==> src/rtl/vga_fb_arbiter.sv <==
// Single-port frame-buffer arbiter: scan-out owns the RAM during active video; buffered
// writer requests (and the optional full-frame clear, VGA_FB_CLEAR_EN) drain in blanking.
module vga_fb_arbiter #(
  parameter int unsigned H_ACTIVE   = 640,
  parameter int unsigned V_ACTIVE   = 480,
  parameter int unsigned ADDR_W     = 19,
  parameter int unsigned DATA_W     = 3,
  parameter int unsigned FIFO_DEPTH = 4
) (
  input  logic              clk,
  input  logic              rst,
  input  logic [9:0]        x,
  input  logic [9:0]        y,
  input  logic              valid,
  input  logic              wr_valid,
  output logic              wr_ready,
  input  logic [ADDR_W-1:0] wr_addr,
  input  logic [DATA_W-1:0] wr_data,
  input  logic              clear_req,
  input  logic [DATA_W-1:0] clear_color,
  output logic              clear_busy,
  output logic [ADDR_W-1:0] mem_addr,
  output logic              mem_we,
  output logic [DATA_W-1:0] mem_wdata,
  input  logic [DATA_W-1:0] mem_rdata,
  output logic [DATA_W-1:0] pix_rgb
);

  localparam int unsigned       AREA      = H_ACTIVE * V_ACTIVE;
  localparam logic [ADDR_W-1:0] LAST_ADDR = ADDR_W'(AREA - 1);
  localparam int unsigned       PTR_W     = $clog2(FIFO_DEPTH);
  localparam logic [PTR_W-1:0]  PTR_ONE   = PTR_W'(1);
  localparam logic [PTR_W:0]    CNT_ONE   = (PTR_W + 1)'(1);
  localparam logic [PTR_W:0]    CNT_FULL  = (PTR_W + 1)'(FIFO_DEPTH);

`ifdef VGA_FB_CLEAR_EN
  typedef enum logic [1:0] {IDLE, SCAN, FIFO_WR, CLR_WR} state_t;
`else
  typedef enum logic [1:0] {IDLE, SCAN, FIFO_WR} state_t;
`endif

  state_t state;

  // Writer FIFO
  logic [ADDR_W-1:0] fifo_addr [FIFO_DEPTH];
  logic [DATA_W-1:0] fifo_data [FIFO_DEPTH];
  logic [PTR_W-1:0]  wr_ptr;
  logic [PTR_W-1:0]  rd_ptr;
  logic [PTR_W:0]    count;
  logic              fifo_empty;
  logic              push;
  logic              pop;
  logic              clr_active;
  logic [ADDR_W-1:0] head_addr;
  logic [DATA_W-1:0] head_data;

  assign fifo_empty = (count == '0);
  assign wr_ready   = (count != CNT_FULL);
  assign push       = wr_valid && wr_ready;
  assign pop        = !valid && !clr_active && !fifo_empty;
  assign head_addr  = fifo_addr[rd_ptr];
  assign head_data  = fifo_data[rd_ptr];

  always_ff @(posedge clk or negedge rst) begin
    if (!rst) begin
      wr_ptr <= '0;
      rd_ptr <= '0;
      count  <= '0;
    end else begin
      if (push) wr_ptr <= wr_ptr + PTR_ONE;
      if (pop)  rd_ptr <= rd_ptr + PTR_ONE;
      case ({push, pop})
        2'b10:   count <= count + CNT_ONE;
        2'b01:   count <= count - CNT_ONE;
        default: ;
      endcase
    end
  end

  always_ff @(posedge clk) begin
    if (push) begin
      fifo_addr[wr_ptr] <= wr_addr;
      fifo_data[wr_ptr] <= wr_data;
    end
  end

`ifdef VGA_FB_CLEAR_EN
  logic [ADDR_W-1:0] clr_cnt;
  logic [DATA_W-1:0] clr_color;
  logic              clr_busy;

  // Counter only advances on blanking cycles, matching the CLR_WR owner decision.
  always_ff @(posedge clk or negedge rst) begin
    if (!rst) begin
      clr_busy  <= 1'b0;
      clr_cnt   <= '0;
      clr_color <= '0;
    end else if (!clr_busy) begin
      if (clear_req) begin
        clr_busy  <= 1'b1;
        clr_cnt   <= '0;
        clr_color <= clear_color;
      end
    end else if (!valid) begin
      if (clr_cnt == LAST_ADDR) clr_busy <= 1'b0;
      else                      clr_cnt  <= clr_cnt + ADDR_W'(1);
    end
  end

  assign clr_active = clr_busy;
  assign clear_busy = clr_busy;
`else
  logic unused_clear;
  assign unused_clear = ^{clear_req, clear_color};
  assign clr_active   = 1'b0;
  assign clear_busy   = 1'b0;
`endif

  // Owner decision; an out-of-range FIFO entry is popped without issuing a write.
  always_ff @(posedge clk or negedge rst) begin
    if (!rst) begin
      state     <= IDLE;
      mem_addr  <= '0;
      mem_we    <= 1'b0;
      mem_wdata <= '0;
    end else begin
      mem_we <= 1'b0;
      if (valid) begin
        state    <= SCAN;
        mem_addr <= ADDR_W'(32'(y) * H_ACTIVE + 32'(x));
`ifdef VGA_FB_CLEAR_EN
      end else if (clr_active) begin
        state     <= CLR_WR;
        mem_addr  <= clr_cnt;
        mem_we    <= 1'b1;
        mem_wdata <= clr_color;
`endif
      end else if (pop) begin
        state <= FIFO_WR;
        if (head_addr <= LAST_ADDR) begin
          mem_addr  <= head_addr;
          mem_we    <= 1'b1;
          mem_wdata <= head_data;
        end
      end else begin
        state <= IDLE;
      end
    end
  end

  // state==SCAN is valid delayed by one; scan_d supplies the second stage.
  logic scan_d;

  always_ff @(posedge clk or negedge rst) begin
    if (!rst) begin
      scan_d  <= 1'b0;
      pix_rgb <= '0;
    end else begin
      scan_d  <= (state == SCAN);
      pix_rgb <= scan_d ? mem_rdata : '0;
    end
  end

endmodule

==> config.mk <==
export PLATFORM = ihp-sg13g2
export DESIGN_NAME = vga_fb_arbiter
export DESIGN_NICKNAME = d
export VERILOG_FILES = /design/src/rtl/vga_fb_arbiter.sv
export SDC_FILE = /design/constraint.sdc
export NUM_CORES = 1
export LEC_CHECK = 0
export BUFFER_PORTS_ARGS = -buffer_cell sg13g2_buf_2
export CAP_MARGIN = 30
export CORE_AREA = 18 18 201 204
export CTS_CLUSTER_SIZE = 6
export DETAILED_ROUTE_END_ITERATION = 6
export DIE_AREA = 0 0 219 222
export GPL_ROUTABILITY_DRIVEN = 0
export SYNTH_ARGS = -nofsm -noshare
export SYNTH_HDL_FRONTEND = slang
export SYNTH_SLANG_ARGS = --single-unit
==> constraint.sdc <==
create_clock -name clk -period 2.1 [get_ports clk]
set_clock_uncertainty 0.1 [all_clocks]
set_input_delay 0.105 -clock clk [delete_from_list [all_inputs] [get_ports clk]]
set_output_delay 0.105 -clock clk [all_outputs]
set_load 0.01 [all_outputs]
Word level (Yosys, flattened, before mapping) --
Memories as Yosys holds them, arrays and structs flattened. A register that Yosys moved wholly into a read port is not among the register bits. Cells that the tools add are included. W data, S select, Z words.
Cells by class: multiply operators 1, reductions and logical operators 11, add/sub/neg operators 5, mux-type cells 12, bitwise operators 1, eq/ne operators 4, order comparisons 1
Operator list (count):
- $mux W19 | 3
- $add A19 B10 Y19 | 1
- $le A19 B19 Y1 const B | 1
- $mul A10 B3 Y12 const B | 1
- $pmux W3 S2 | 1
- $reduce_bool A2 Y1 | 3
- $mux W1 | 5
- $add A2 B1 Y2 const B | 2
- $eq A2 B1 Y1 const B | 2
- $mux W2 | 2
- $add A3 B1 Y3 const B | 1
- $logic_not A1 Y1 | 3
- $logic_not A3 Y1 | 1
- $mux W3 | 1
- $ne A3 B3 Y1 const B | 1
- $reduce_and A3 Y1 | 1
- $sub A3 B1 Y3 const B | 1
- $eq A2 B2 Y1 const B | 1
- $logic_and A1 B1 Y1 | 2
- $reduce_and A2 Y1 | 1
- $not A1 Y1 | 1
Word-level totals: bits of input ports 53, memories kept 2, flip-flop bits (word level) 33, memory bits (writable) 88, logic and storage cells 45, output and inout bits 28
Memories:
- fifo_addr | depth 4, bits a word 19, read ports 1, clocked after Yosys merged registers in 0, wr ports 1, line 45 | logic [ADDR_W-1:0] fifo_addr [FIFO_DEPTH];
- fifo_data | depth 4, bits a word 3, read ports 1, clocked after Yosys merged registers in 1, wr ports 1, line 46 | logic [DATA_W-1:0] fifo_data [FIFO_DEPTH];

Depth between registers and ports, before layout --
Gate-level depths: netlist of the first run.
depth in word-level cells 5, depth in mapped cells 10, gate-level depth less buffers 7

Worst setup path before layout of the first run --
Ideal clock, no wire load.
kind flip-flop to flip-flop, from reg rd_ptr[0], to reg mem_addr[0], path buffers 4, period minus slack after synthesis 1.479 ns, arrival 1.258 ns, setup time 0.122 ns, stages on the path, launching flop included 11, required time 1.878 ns, path slack 0.621 ns, cell sequence dfrbpq_1 -> buf_4 -> buf_8 -> mux4_1 -> o21ai_1 -> and2_1 -> o21ai_1 -> buf_4 -> buf_4 -> mux2_1 -> mux2_1
Between the ends: longest elaborated chain between the ends 4, elaborated cells between the ends (all ways) 7, classes of those cells order compare (1); mux (3); reduce/logical (2); memory (1)
Ends and longest elaborated chain:
- from (decl) | line 48 | logic [PTR_W-1:0] rd_ptr;
- from (signal assigned) | line 71 | if (pop) rd_ptr <= rd_ptr + PTR_ONE;
- $mem_v2 Z4 W19 (*)
- $le A19 B19 Y1 / $mux W19 (equally long branches) | line 140 | if (head_addr <= LAST_ADDR) begin
- $reduce_bool A2 Y1 (no line) / $mux W19 (equally long branches)
- $reduce_and A2 Y1 (no line) / $mux W19 (equally long branches)
- to (signal assigned) | line 130 | mem_addr <= ADDR_W'(32'(y) * H_ACTIVE + 32'(x));
- to (signal assigned) | line 141 | mem_addr <= head_addr;
- to (decl) | line 22 | output logic [ADDR_W-1:0] mem_addr,
Mark *: on every way between the ends. The rest lies on a longest branch, timed or not. The select of a mux whose other input is x is not followed. A chain may end at the register's enable or synchronous reset.

Worst setup path in the final report of the first run --
from reg rd_ptr[0], to reg mem_addr[6]
The elaborated chain is that of the path after synthesis.

==> results of run 1 <==
## cell families after synthesis
group                     count (synthesis)  share of synthesized area (%)
muxes                                   134                           24.9
buffers and inverters                    51                           4.99
xor gates and xnor gates                 24                           3.02
AOI/OAI and AO/OA                        66                           5.91
and+or+nand+nor                         107                           8.39
DFF                                     124                           52.7
other                                     2                          0.126
## layout by cell type, fill, tap and decap left out
| cell | instances |
|---|---|
| nand2b_1 | 8 |
| nand4_1 | 2 |
| nand2_1 | 25 |
| nor2_1 | 14 |
| mux4_1 | 22 |
| o21ai_1 | 30 |
| buf_2 | 78 |
| nor4_2 | 1 |
| buf_1 | 47 |
| a21o_1 | 5 |
| or4_1 | 1 |
| tiehi | 88 |
| nand3_1 | 15 |
| nand3b_1 | 3 |
| tielo | 1 |
| buf_16 | 16 |
| inv_1 | 13 |
| a221oi_1 | 9 |
| a21oi_1 | 15 |
| xnor2_1 | 18 |
| buf_8 | 34 |
| a21oi_2 | 1 |
| and3_1 | 6 |
| inv_2 | 1 |
| xor2_1 | 6 |
| or3_1 | 2 |
| mux2_1 | 112 |
| dlygate4sd3_1 | 37 |
| and2_1 | 11 |
| buf_4 | 1 |
| or2_1 | 3 |
| nor4_1 | 3 |
| nor3_1 | 7 |
| dfrbpq_1 | 124 |
| nor2b_1 | 6 |
| a22oi_1 | 6 |
## area by class of cell
cell class              count  area [um^2]
clock buffers              49         1500
tie cells                  89          646
multi-input cells         331         4870
flip-flops and latches    124         6070
clock inverters             4         21.8
repair buffers            164         1690
inverters                  10         56.2
fillers                  1897        18200
## power by group
part / switching, uW / internal, uW
Sequential: 438 / 4780
Combinational: 1100 / 1720
Clock: 872 / 2260
## per-layer routing
metal	global-route usage, %	wire length [um]
Metal5	0	13
Metal2	16.2	12400
Metal3	8.94	9020
Metal4	0.0644	359
## worst max-delay path: stages (launching register included)
cell,delay (ps)
dfrbpq_1,250
buf_1,240
mux4_1,250
nand2b_1,100
o21ai_1,100
buf_2,150
buf_2,200
mux2_1,200
mux2_1,110
## timing repair
item,4_1_cts,5_1_grt
setup endpoints to repair,0,0
hold buffers,37,0
endpoints found under the hold margin,110,0
## through the flow
step / total power (uW) / area [um^2] / setup slack (ps) / hold slack, ps / utilization, %
2_1_floorplan: 7260 / 12200 / 621 / 37.2 / -
3_3_place_gp: 7950 / 12700 / 271 / 132 / 38.5
3_5_place_dp: 8050 / 12700 / 268 / 133 / 38.5
4_1_cts: 11300 / 14900 / 272 / 10.1 / 44.9
5_1_grt: 11700 / 14900 / 157 / 27.0 / 44.9
6_report: 11200 / 14900 / 287 / 22.1 / 44.9
## final timing paths
kind | startpoint | end | slack (ps) | depth (start not counted)
worst max-delay path | rd_ptr[0] | mem_addr[6] | 290 | 8
worst min-delay path | y[0] | mem_addr[8] | 20 | 4
worst max register to register | rd_ptr[0] | mem_addr[6] | 290 | 8
worst min register to register | state[1] | scan_d | 140 | 1
max in group asynchronous | rst | pix_rgb[2] | 1100 | 4
min in group asynchronous | rst | mem_addr[2] | 250 | 2
## flip-flops by register name (all words and copies together) (netlist names)
signal	count
fifo_data	12
fifo_addr	76
rd_ptr	2
mem_addr	19
pix_rgb	3
scan_d	1
mem_we	1
count	3
wr_ptr	2
mem_wdata	3
state	2
==> results.toml, run 1 <==
[routing]
ant_nets = 0
via_count = 4545
first_iter_violations = 196
dr.pass1.iters = 4
drc = 0
wl_per_cell_um = 28.3
viasPerCell = 5.89
finalWirelength_um = 21800

[run_status]
status = "complete, but fails checks"
violations = "max-fanout violations"

[cts]
clock_sinks = 124
htree_num_levels = 5
cts_tree = "built"
numCtsBuffers = 49
root_buffer = "buf_8"
post-cts-setup-buffer-count = 0
clk_path_buf_depth = 3
cts_resized = 0
cts.clk_slew.worst_paths_ps = 20
clkLatencyLatePin_ps = 360

[grt]
antenna_found_initial = 0
grt_pass1_wl_um = 33700
grt_max_degree = 17
grt_pass1_vias = 4924
grt.total_usage_pct = 6.08
grt_overflow = 0

[power]
p_per_area_nw_per_um2 = 752
p_leak_uw = 1.26
ir_drop_mv = 13.6

[timing]
timing.final.hold_violations = 0
fin_crit_ps = 1810
slew_headroom_pct = 82.1
drv_fanout = 1
worst_slew_pin_slew_ps = 449
setup_viol = 0
maxSlewViolCount = 0
fin_crit_sh_pct = 86.4
rsz0062_at_grt = "false"
fmax_mhz = 551
tns_ps = 0

[min_path]
hp-class = "in -> reg"

[floorplanning]
core_area_um2 = 33100
tap_cells = 0
start_util_pct = 34.8
die_h_um = 222
io_pins = 81
rows = 48
die_area_um2 = 48600
dieWidth_um = 219

[final_layout]
antenna_cells = 0
drive_above_1_share_pct = 17.1
fin_nets = 822
area_delta_synth_final_pct = 28.9
stdcell_count = 771

[worst_setup_path]
path_max_fanout = 8
arrival_ps = 1960
worstSetupEndpointType = "flip-flop"
crit_type = "reg -> reg"
cp.required_ps = 2240
startpoint_type = "flip-flop"

[synth]
synth_ff_type = "dfrbpq_1"
synth_warnings = 1
yosys_register_bits = 124
postSynthAreaPerCell_um2 = 22.7
synth.largest_area_cell = "dfrbpq_1"
yosysMostFrequentCell = "dfrbpq_1"
synthCells = 508
synth_cell_types = 35
seq_area_frac_synth_pct = 52.7
ys_top_cells_by_area = "dfrbpq_1 53%, mux2_1 18%, mux4_1 7.3%"
synth_commonest_cells = "124 x dfrbpq_1, 112 x mux2_1, 30 x o21ai_1, 25 x nand2_1, 22 x mux4_1"
synth_top_area_share_pct = 52.7
synthesis.area_um2 = 11500

[place]
detailed_place_hpwl_um = 16800
dp.cells = 681
port_buffers = 75

[job]
drv_cap = 0
Power figures use the tool's default switching activity.
==> run 2, diff against run 1 <==
--- a/config.mk
+++ b/config.mk
@@ -7,11 +7,14 @@
 export LEC_CHECK = 0
 export BUFFER_PORTS_ARGS = -buffer_cell sg13g2_buf_2
 export CAP_MARGIN = 30
-export CORE_AREA = 18 18 201 204
+export CELL_PAD_IN_SITES_DETAIL_PLACEMENT = 2
+export CELL_PAD_IN_SITES_GLOBAL_PLACEMENT = 2
+export CORE_AREA = 18 18 276 151
 export CTS_CLUSTER_SIZE = 6
 export DETAILED_ROUTE_END_ITERATION = 6
-export DIE_AREA = 0 0 219 222
+export DIE_AREA = 0 0 294 169
 export GPL_ROUTABILITY_DRIVEN = 0
+export PLACE_DENSITY_LB_ADDON = 0.1
 export SYNTH_ARGS = -nofsm -noshare
 export SYNTH_HDL_FRONTEND = slang
 export SYNTH_SLANG_ARGS = --single-unit
==> run 2 against run 1 <==
The run still ends with max-fanout violations unresolved. Routed wire length is 7.0% higher. Clock-buffer cell count unchanged. Sequential share of layout area down 0.20 points. Critical path type unchanged. Critical endpoint is now mem_addr[0]. Largest cell class unchanged.
==> results.toml, run 2 (synthesized netlist as in run 1, its figures left out) <==
[run_status]
status = "complete, but fails checks"
violations = "max-fanout violations"

[final_layout]
drive_above_1_share_pct = 17.8
antenna_cells = 0
reg_top3 = "fifo_addr: 76 flops, mem_addr: 19 flops, fifo_data: 12 flops"
layout_common_cells = "124 x dfrbpq_1, 112 x mux2_1, 88 x tiehi"
n_fill_cell = 2026
area_delta_synth_final_pct = 29.5
top_register = "fifo_addr"
fin_nets = 826
layout_commonest_cell = "dfrbpq_1"
largest_reg_flops = 76

[worst_setup_path]
startpoint_type = "flip-flop"
worstSetupEndpointType = "flip-flop"
crit_type = "reg -> reg"
arrival_ps = 1930
path_max_fanout = 6
cp_slowest_cell = "buf_1"
critPathBufInv = 2
crit_family = "multiplexers"
cp_cell_sequence = "buf_1, mux4_1, a21oi_1, nand2b_1, o21ai_1, buf_1, mux2_1, mux2_1"
regToRegSetupSlack_ps = 320
cp.required_ps = 2240
cp_slowest_stage_delay_ps = 260

[cts]
numCtsBuffers = 49
root_buffer = "buf_8"
clock_sinks = 124
cts_resized = 0
clkLatencyLatePin_ps = 360
cts_tree = "built"
postCtsHoldBufs = 40
post-cts-setup-buffer-count = 0
cts.clk_slew.worst_paths_ps = 20
clk_path_buf_depth = 3
htree_num_levels = 5

[routing]
wl_per_cell_um = 30.2
finalWirelength_um = 23400
wl_metal2_um = 13200
drc = 0
ant_nets = 0
dr_wl_metal3_um = 10100
first_iter_violations = 116
viasPerCell = 5.66
via_count = 4388
wl_metal4_um = 41
dr.pass1.iters = 4

[timing]
fin_crit_sh_pct = 85.0
slew_headroom_pct = 78.6
timing.final.hold_violations = 0
rsz0062_at_grt = "false"
fmax_mhz = 560
tns_ps = 0
drv_fanout = 1
fin_crit_ps = 1780
setup_viol = 0
maxSlewViolCount = 0
worst_slew_pin_slew_ps = 537
fin_ws_ps = 315

[floorplanning]
die_h_um = 169
die_area_um2 = 49700
tap_cells = 0
io_pins = 81
start_util_pct = 34.8
core_area_um2 = 33100
dieWidth_um = 294
rows = 34

[grt]
grt_overflow = 0
antenna_found_initial = 0
grt_max_degree = 17
grt.total_usage_pct = 6.38
grt_pass1_wl_um = 36700
grt_pass1_vias = 5230

[power]
cellInternalPower_uw = 8800
ir_drop_mv = 24.4
seq_power_share_pct = 46.4
p_leak_uw = 1.24
swShare_pct = 21.7
switching_power_uw = 2440
p_per_area_nw_per_um2 = 752
power_uw = 11200
power_frac_comb_pct = 25.6
p_clk_share_pct = 28.0

[place]
dp_slack_ps = 297
port_buffers = 75
detailed_place_hpwl_um = 17000

[job]
drv_cap = 0

[min_path]
hp-class = "in -> reg"
run 2: cell types whose count changed in the layout (fill, tap and decap cells not counted):
cell	delta
buf_1	-5
buf_2	+5
buf_4	+1
dlygate4sd3_1	+3
run 2: routing by layer:
| layer | track usage, % | vias to the layer above | part of all wire (%) |
|---|---|---|---|
| Metal5 | 0 | - | 0 |
| Metal4 | 0 | 0 | 0.18 |
| Metal3 | 10.1 | 9 | 43 |
| Metal2 | 16.0 | 1971 | 57 |
| Metal1 | - | 2408 | - |
run 2: tightest hold or removal path, delay by kind of cell:
family / cells / cell delay (ps)
AOI/OAI and AO/OA: 2 / 120
buffers and inverters: 1 / 90
xor gates and xnor gates: 1 / 100
and+or+nand+nor: 1 / 50
run 2: final cells by class:
cell class                      instances  area (um^2)  area share [%]
Tie cell                               89          646            4.33
Inverter                               10         56.2           0.377
Multi-Input combinational cell        331         4870            32.6
Clock inverter                          4         21.8           0.146
Timing Repair Buffer                  168         1760            11.8
Sequential cell                       124         6070            40.7
Clock buffer                           49         1500            10.1
run 2: final timing paths:
check / startpoint / cells after the start / endpoint
min: x[8] / 5 / mem_addr[9]
min in group asynchronous: rst / 2 / rd_ptr[1]
min reg2reg: state[1] / 1 / scan_d
max: rd_ptr[0] / 8 / mem_addr[0]
max in group asynchronous: rst / 4 / pix_rgb[2]
max reg2reg: rd_ptr[0] / 8 / mem_addr[0]
run 2: through the flow:
step	instance area [um^2]	hold WS, ps	instances	utilization (%)
finish	14900	31.1	775	45.1
CTS	14900	21.4	775	45.1
global route	14900	63.3	775	45.1
global placement	12800	131	682	38.5
floorplan	12200	37.2	595	-
detailed placement	12800	132	682	38.5
run 2: power groups by stage:
stage	clock network (uW)	logic [uW]	registers, uW
6_report	3150	2880	5210
5_1_grt	3320	3160	5320
4_1_cts	3190	2940	5230
3_5_place_dp	0	2860	5250
3_3_place_gp	0	2830	5230
2_1_floorplan	0	2160	5100
==> run 3, diff against run 2 <==
--- a/config.mk
+++ b/config.mk
@@ -5,6 +5,7 @@
 export SDC_FILE = /design/constraint.sdc
 export NUM_CORES = 1
 export LEC_CHECK = 0
+export ABC_AREA = 1
 export BUFFER_PORTS_ARGS = -buffer_cell sg13g2_buf_2
 export CAP_MARGIN = 30
 export CELL_PAD_IN_SITES_DETAIL_PLACEMENT = 2
==> constraint.sdc (replaced) <==
create_clock -name clk -period 1.64 [get_ports clk]
set_clock_uncertainty 0.1 [all_clocks]
set_input_delay 0.082 -clock clk [delete_from_list [all_inputs] [get_ports clk]]
set_output_delay 0.082 -clock clk [all_outputs]
set_load 0.01 [all_outputs]
==> run 3 against run 2 <==
The flow still finishes with violations (max-fanout violations). Die area did not move. Non-clock buffer count rose by 50. Cell area rose by 3.0%. First-iteration DRC count rose by 42%. Global-route usage rose by 0.87 points. Routed wire length rose by 15%. Largest cell class unchanged. Largest power group unchanged.
==> results.toml, run 3 <==
[grt]
grt_pass1_vias = 6135
grt_max_degree = 17
grt_pass1_wl_um = 41900
antenna_found_initial = 0
grt_overflow = 0
grt.total_usage_pct = 7.25

[synth]
synth_cell_types = 31
synth_ff_type = "dfrbpq_1"
seq_area_frac_synth_pct = 54.3
synthesis.area_um2 = 11200
synth_top_area_share_pct = 54.3
synth_warnings = 1
synth.largest_area_cell = "dfrbpq_1"
yosys_register_bits = 124
yosysMostFrequentCell = "nand2_1"
postSynthAreaPerCell_um2 = 15.6
synth_commonest_cells = "172 x nand2_1, 133 x o21ai_1, 124 x dfrbpq_1, 63 x inv_1, 45 x a21oi_1"
ys_top_cells_by_area = "dfrbpq_1 54%, nand2_1 11%, o21ai_1 11%"
synthCells = 718

[timing]
fin_ws_ps = 32.7
fin_crit_sh_pct = 98.0
worst_slew_pin_slew_ps = 284
timing.final.hold_violations = 0
maxSlewViolCount = 0
whs_ps = 7.98
drv_fanout = 1
slew_headroom_pct = 88.7
fin_crit_ps = 1610
rsz0062_at_grt = "true"
fmax_mhz = 622
setup_viol = 0

[power]
power_frac_comb_pct = 26.0
cellInternalPower_uw = 10500
ir_drop_mv = 39.4
swShare_pct = 26.7
p_per_area_nw_per_um2 = 930
p_clk_share_pct = 28.8
switching_power_uw = 3820
p_leak_uw = 1.19
seq_power_share_pct = 45.2

[worst_setup_path]
critPathBufInv = 4
ff2ff_path_depth = 14
r2r-end = "mem_addr[2]"
arrival_ps = 1750
cp_slowest_stage_delay_ps = 230
worstSetupEndpointType = "flip-flop"
cp.required_ps = 1780
regToRegSetupSlack_ps = 30
crit_top_cell = "a21o_1"
cp_cell_sequence = "buf_1, a21o_1, a21oi_1, a21o_1, o21ai_1, nand2_1, a21o_1, nand2_2, inv_2, nor2_2, buf_8, buf_1, nand2_1, o21ai_1"
cp_slowest_cell = "dfrbpq_2"
path_depth = 14
endpoint = "mem_addr[2]"
startpoint_type = "flip-flop"
reg2reg_from = "rd_ptr[0]"
cp-startpoint = "rd_ptr[0]"
path_max_fanout = 7
crit_type = "reg -> reg"
crit_family = "compound AO/OA/AOI/OAI gates"

[routing]
via_count = 5442
finalWirelength_um = 26900
ant_nets = 0
dr.pass1.iters = 4
wl_metal4_um = 87
drc = 0
first_iter_violations = 165
viasPerCell = 5.26
dr.max_layer_used = "Metal4"
wl_per_cell_um = 26.0
wl_metal2_um = 14500
dr_wl_metal3_um = 12300

[job]
drv_cap = 0

[min_path]
hp-class = "in -> reg"

[final_layout]
reg_top3 = "fifo_addr: 76 flops, mem_addr: 19 flops, fifo_data: 12 flops"
drive_above_1_share_pct = 19.4
largest_reg_flops = 76
n_fill_cell = 2173
top_register = "fifo_addr"
layout_commonest_cell = "nand2_1"
fin_nets = 1086
final_area_um2 = 15400
antenna_cells = 0
area_delta_synth_final_pct = 37.5
layout_common_cells = "163 x nand2_1, 133 x o21ai_1, 122 x dfrbpq_1"

[place]
port_buffers = 75
dpl_cell_area_um2 = 13000
dp_slack_ps = -73.6
detailed_place_hpwl_um = 19700

[run_status]
violations = "max-fanout violations"
status = "complete, but fails checks"

[cts]
cts_tree = "built"
cts.clk_slew.worst_paths_ps = 20
htree_num_levels = 5
clkLatencyLatePin_ps = 370
clk_path_buf_depth = 3
root_buffer = "buf_8"
clock_sinks = 124
numCtsBuffers = 49

[floorplanning]
die_h_um = 169
core_area_um2 = 33100
tap_cells = 0
die_area_um2 = 49700
rows = 34
io_pins = 81
start_util_pct = 33.8
dieWidth_um = 294
-- run 3: changes by cell type after synthesis, sizes merged, moves of 8 or more --
cell	delta
a221oi	-8
mux4	-22
mux2	-108
o21ai	+103
nand3	+12
a22oi	+8
nand2	+158
inv	+59
a21oi	+30
-- run 3: cell type report --
type | instances | area, um^2 | share of cell area (%)
Clock inverter | 4 | 21.8 | 0.142
Inverter | 69 | 396 | 2.57
Clock buffer | 49 | 1500 | 9.78
Sequential cell | 124 | 6080 | 39.5
Multi-Input combinational cell | 482 | 4390 | 28.5
Timing Repair Buffer | 218 | 2350 | 15.3
Tie cell | 89 | 646 | 4.20
-- run 3: power groups by stage --
stage          combinational [uW]  clock [uW]  sequential, uW
3_5_place_dp                 3490           0            6480
6_report                     3720        4120            6460
5_1_grt                      4230        4340            6580
2_1_floorplan                2040           0            6350
3_3_place_gp                 3370           0            6460
4_1_cts                      3610        4160            6470
-- run 3: kinds of logic after synthesis --
logic type	share of synthesized area, %
mux	0.649
xor+xnor	3.37
simple gates	18.0
buf+inv	6.86
compound gates	16.6
other cells	0.130
flops	54.3
-- run 3: metrics by stage --
stage          utilization [%]  setup TNS, ps  total power [uW]  cells
6_report                  46.4              0             14300   1035
4_1_cts                   45.8              0             14200   1026
3_5_place_dp              39.3           -620              9970    935
3_3_place_gp              39.3           -125              9830    935
2_1_floorplan                -              0              8390    805
5_1_grt                   46.4           -580             15100   1035
-- run 3: repair_timing --
action	CTS	global route
hold buffers	38	1
hold endpoints to repair	113	1
setup buffers	0	11
gates resized for setup	4	29
endpoints found under the setup margin	17	72
gates cloned	0	0
pin swaps	0	7
-- run 3: how the worst min path moves through the flow --
| stage | from | to | slack [ps] | cells after the start |
|---|---|---|---|---|
| 5_1_grt | y[0] | mem_addr[8] | 20 | 5 |
| 2_1_floorplan | valid | state[0] | 10 | 0 |
| 3_3_place_gp | mem_rdata[1] | pix_rgb[1] | 130 | 3 |
| 6_report | y[0] | mem_addr[8] | 8 | 5 |
| 3_5_place_dp | mem_rdata[1] | pix_rgb[1] | 130 | 3 |
| 4_1_cts | x[8] | mem_addr[8] | 30 | 5 |
-- run 3: worst reg2reg max path: stages, from the launching register on --
cell	delay, ps
dfrbpq_2	230
buf_1	100
a21o_1	110
a21oi_1	30
a21o_1	120
o21ai_1	90
nand2_1	70
a21o_1	130
nand2_2	50
inv_2	40
nor2_2	90
buf_8	120
buf_1	90
nand2_1	50
o21ai_1	40
-- run 3: routing by layer --
layer   vias to the layer above  global-route usage [%]
Metal5                        -                       0
Metal4                        0                       0
Metal3                       19                    12.5
Metal2                     2439                    16.9
Metal1                     2984                       -
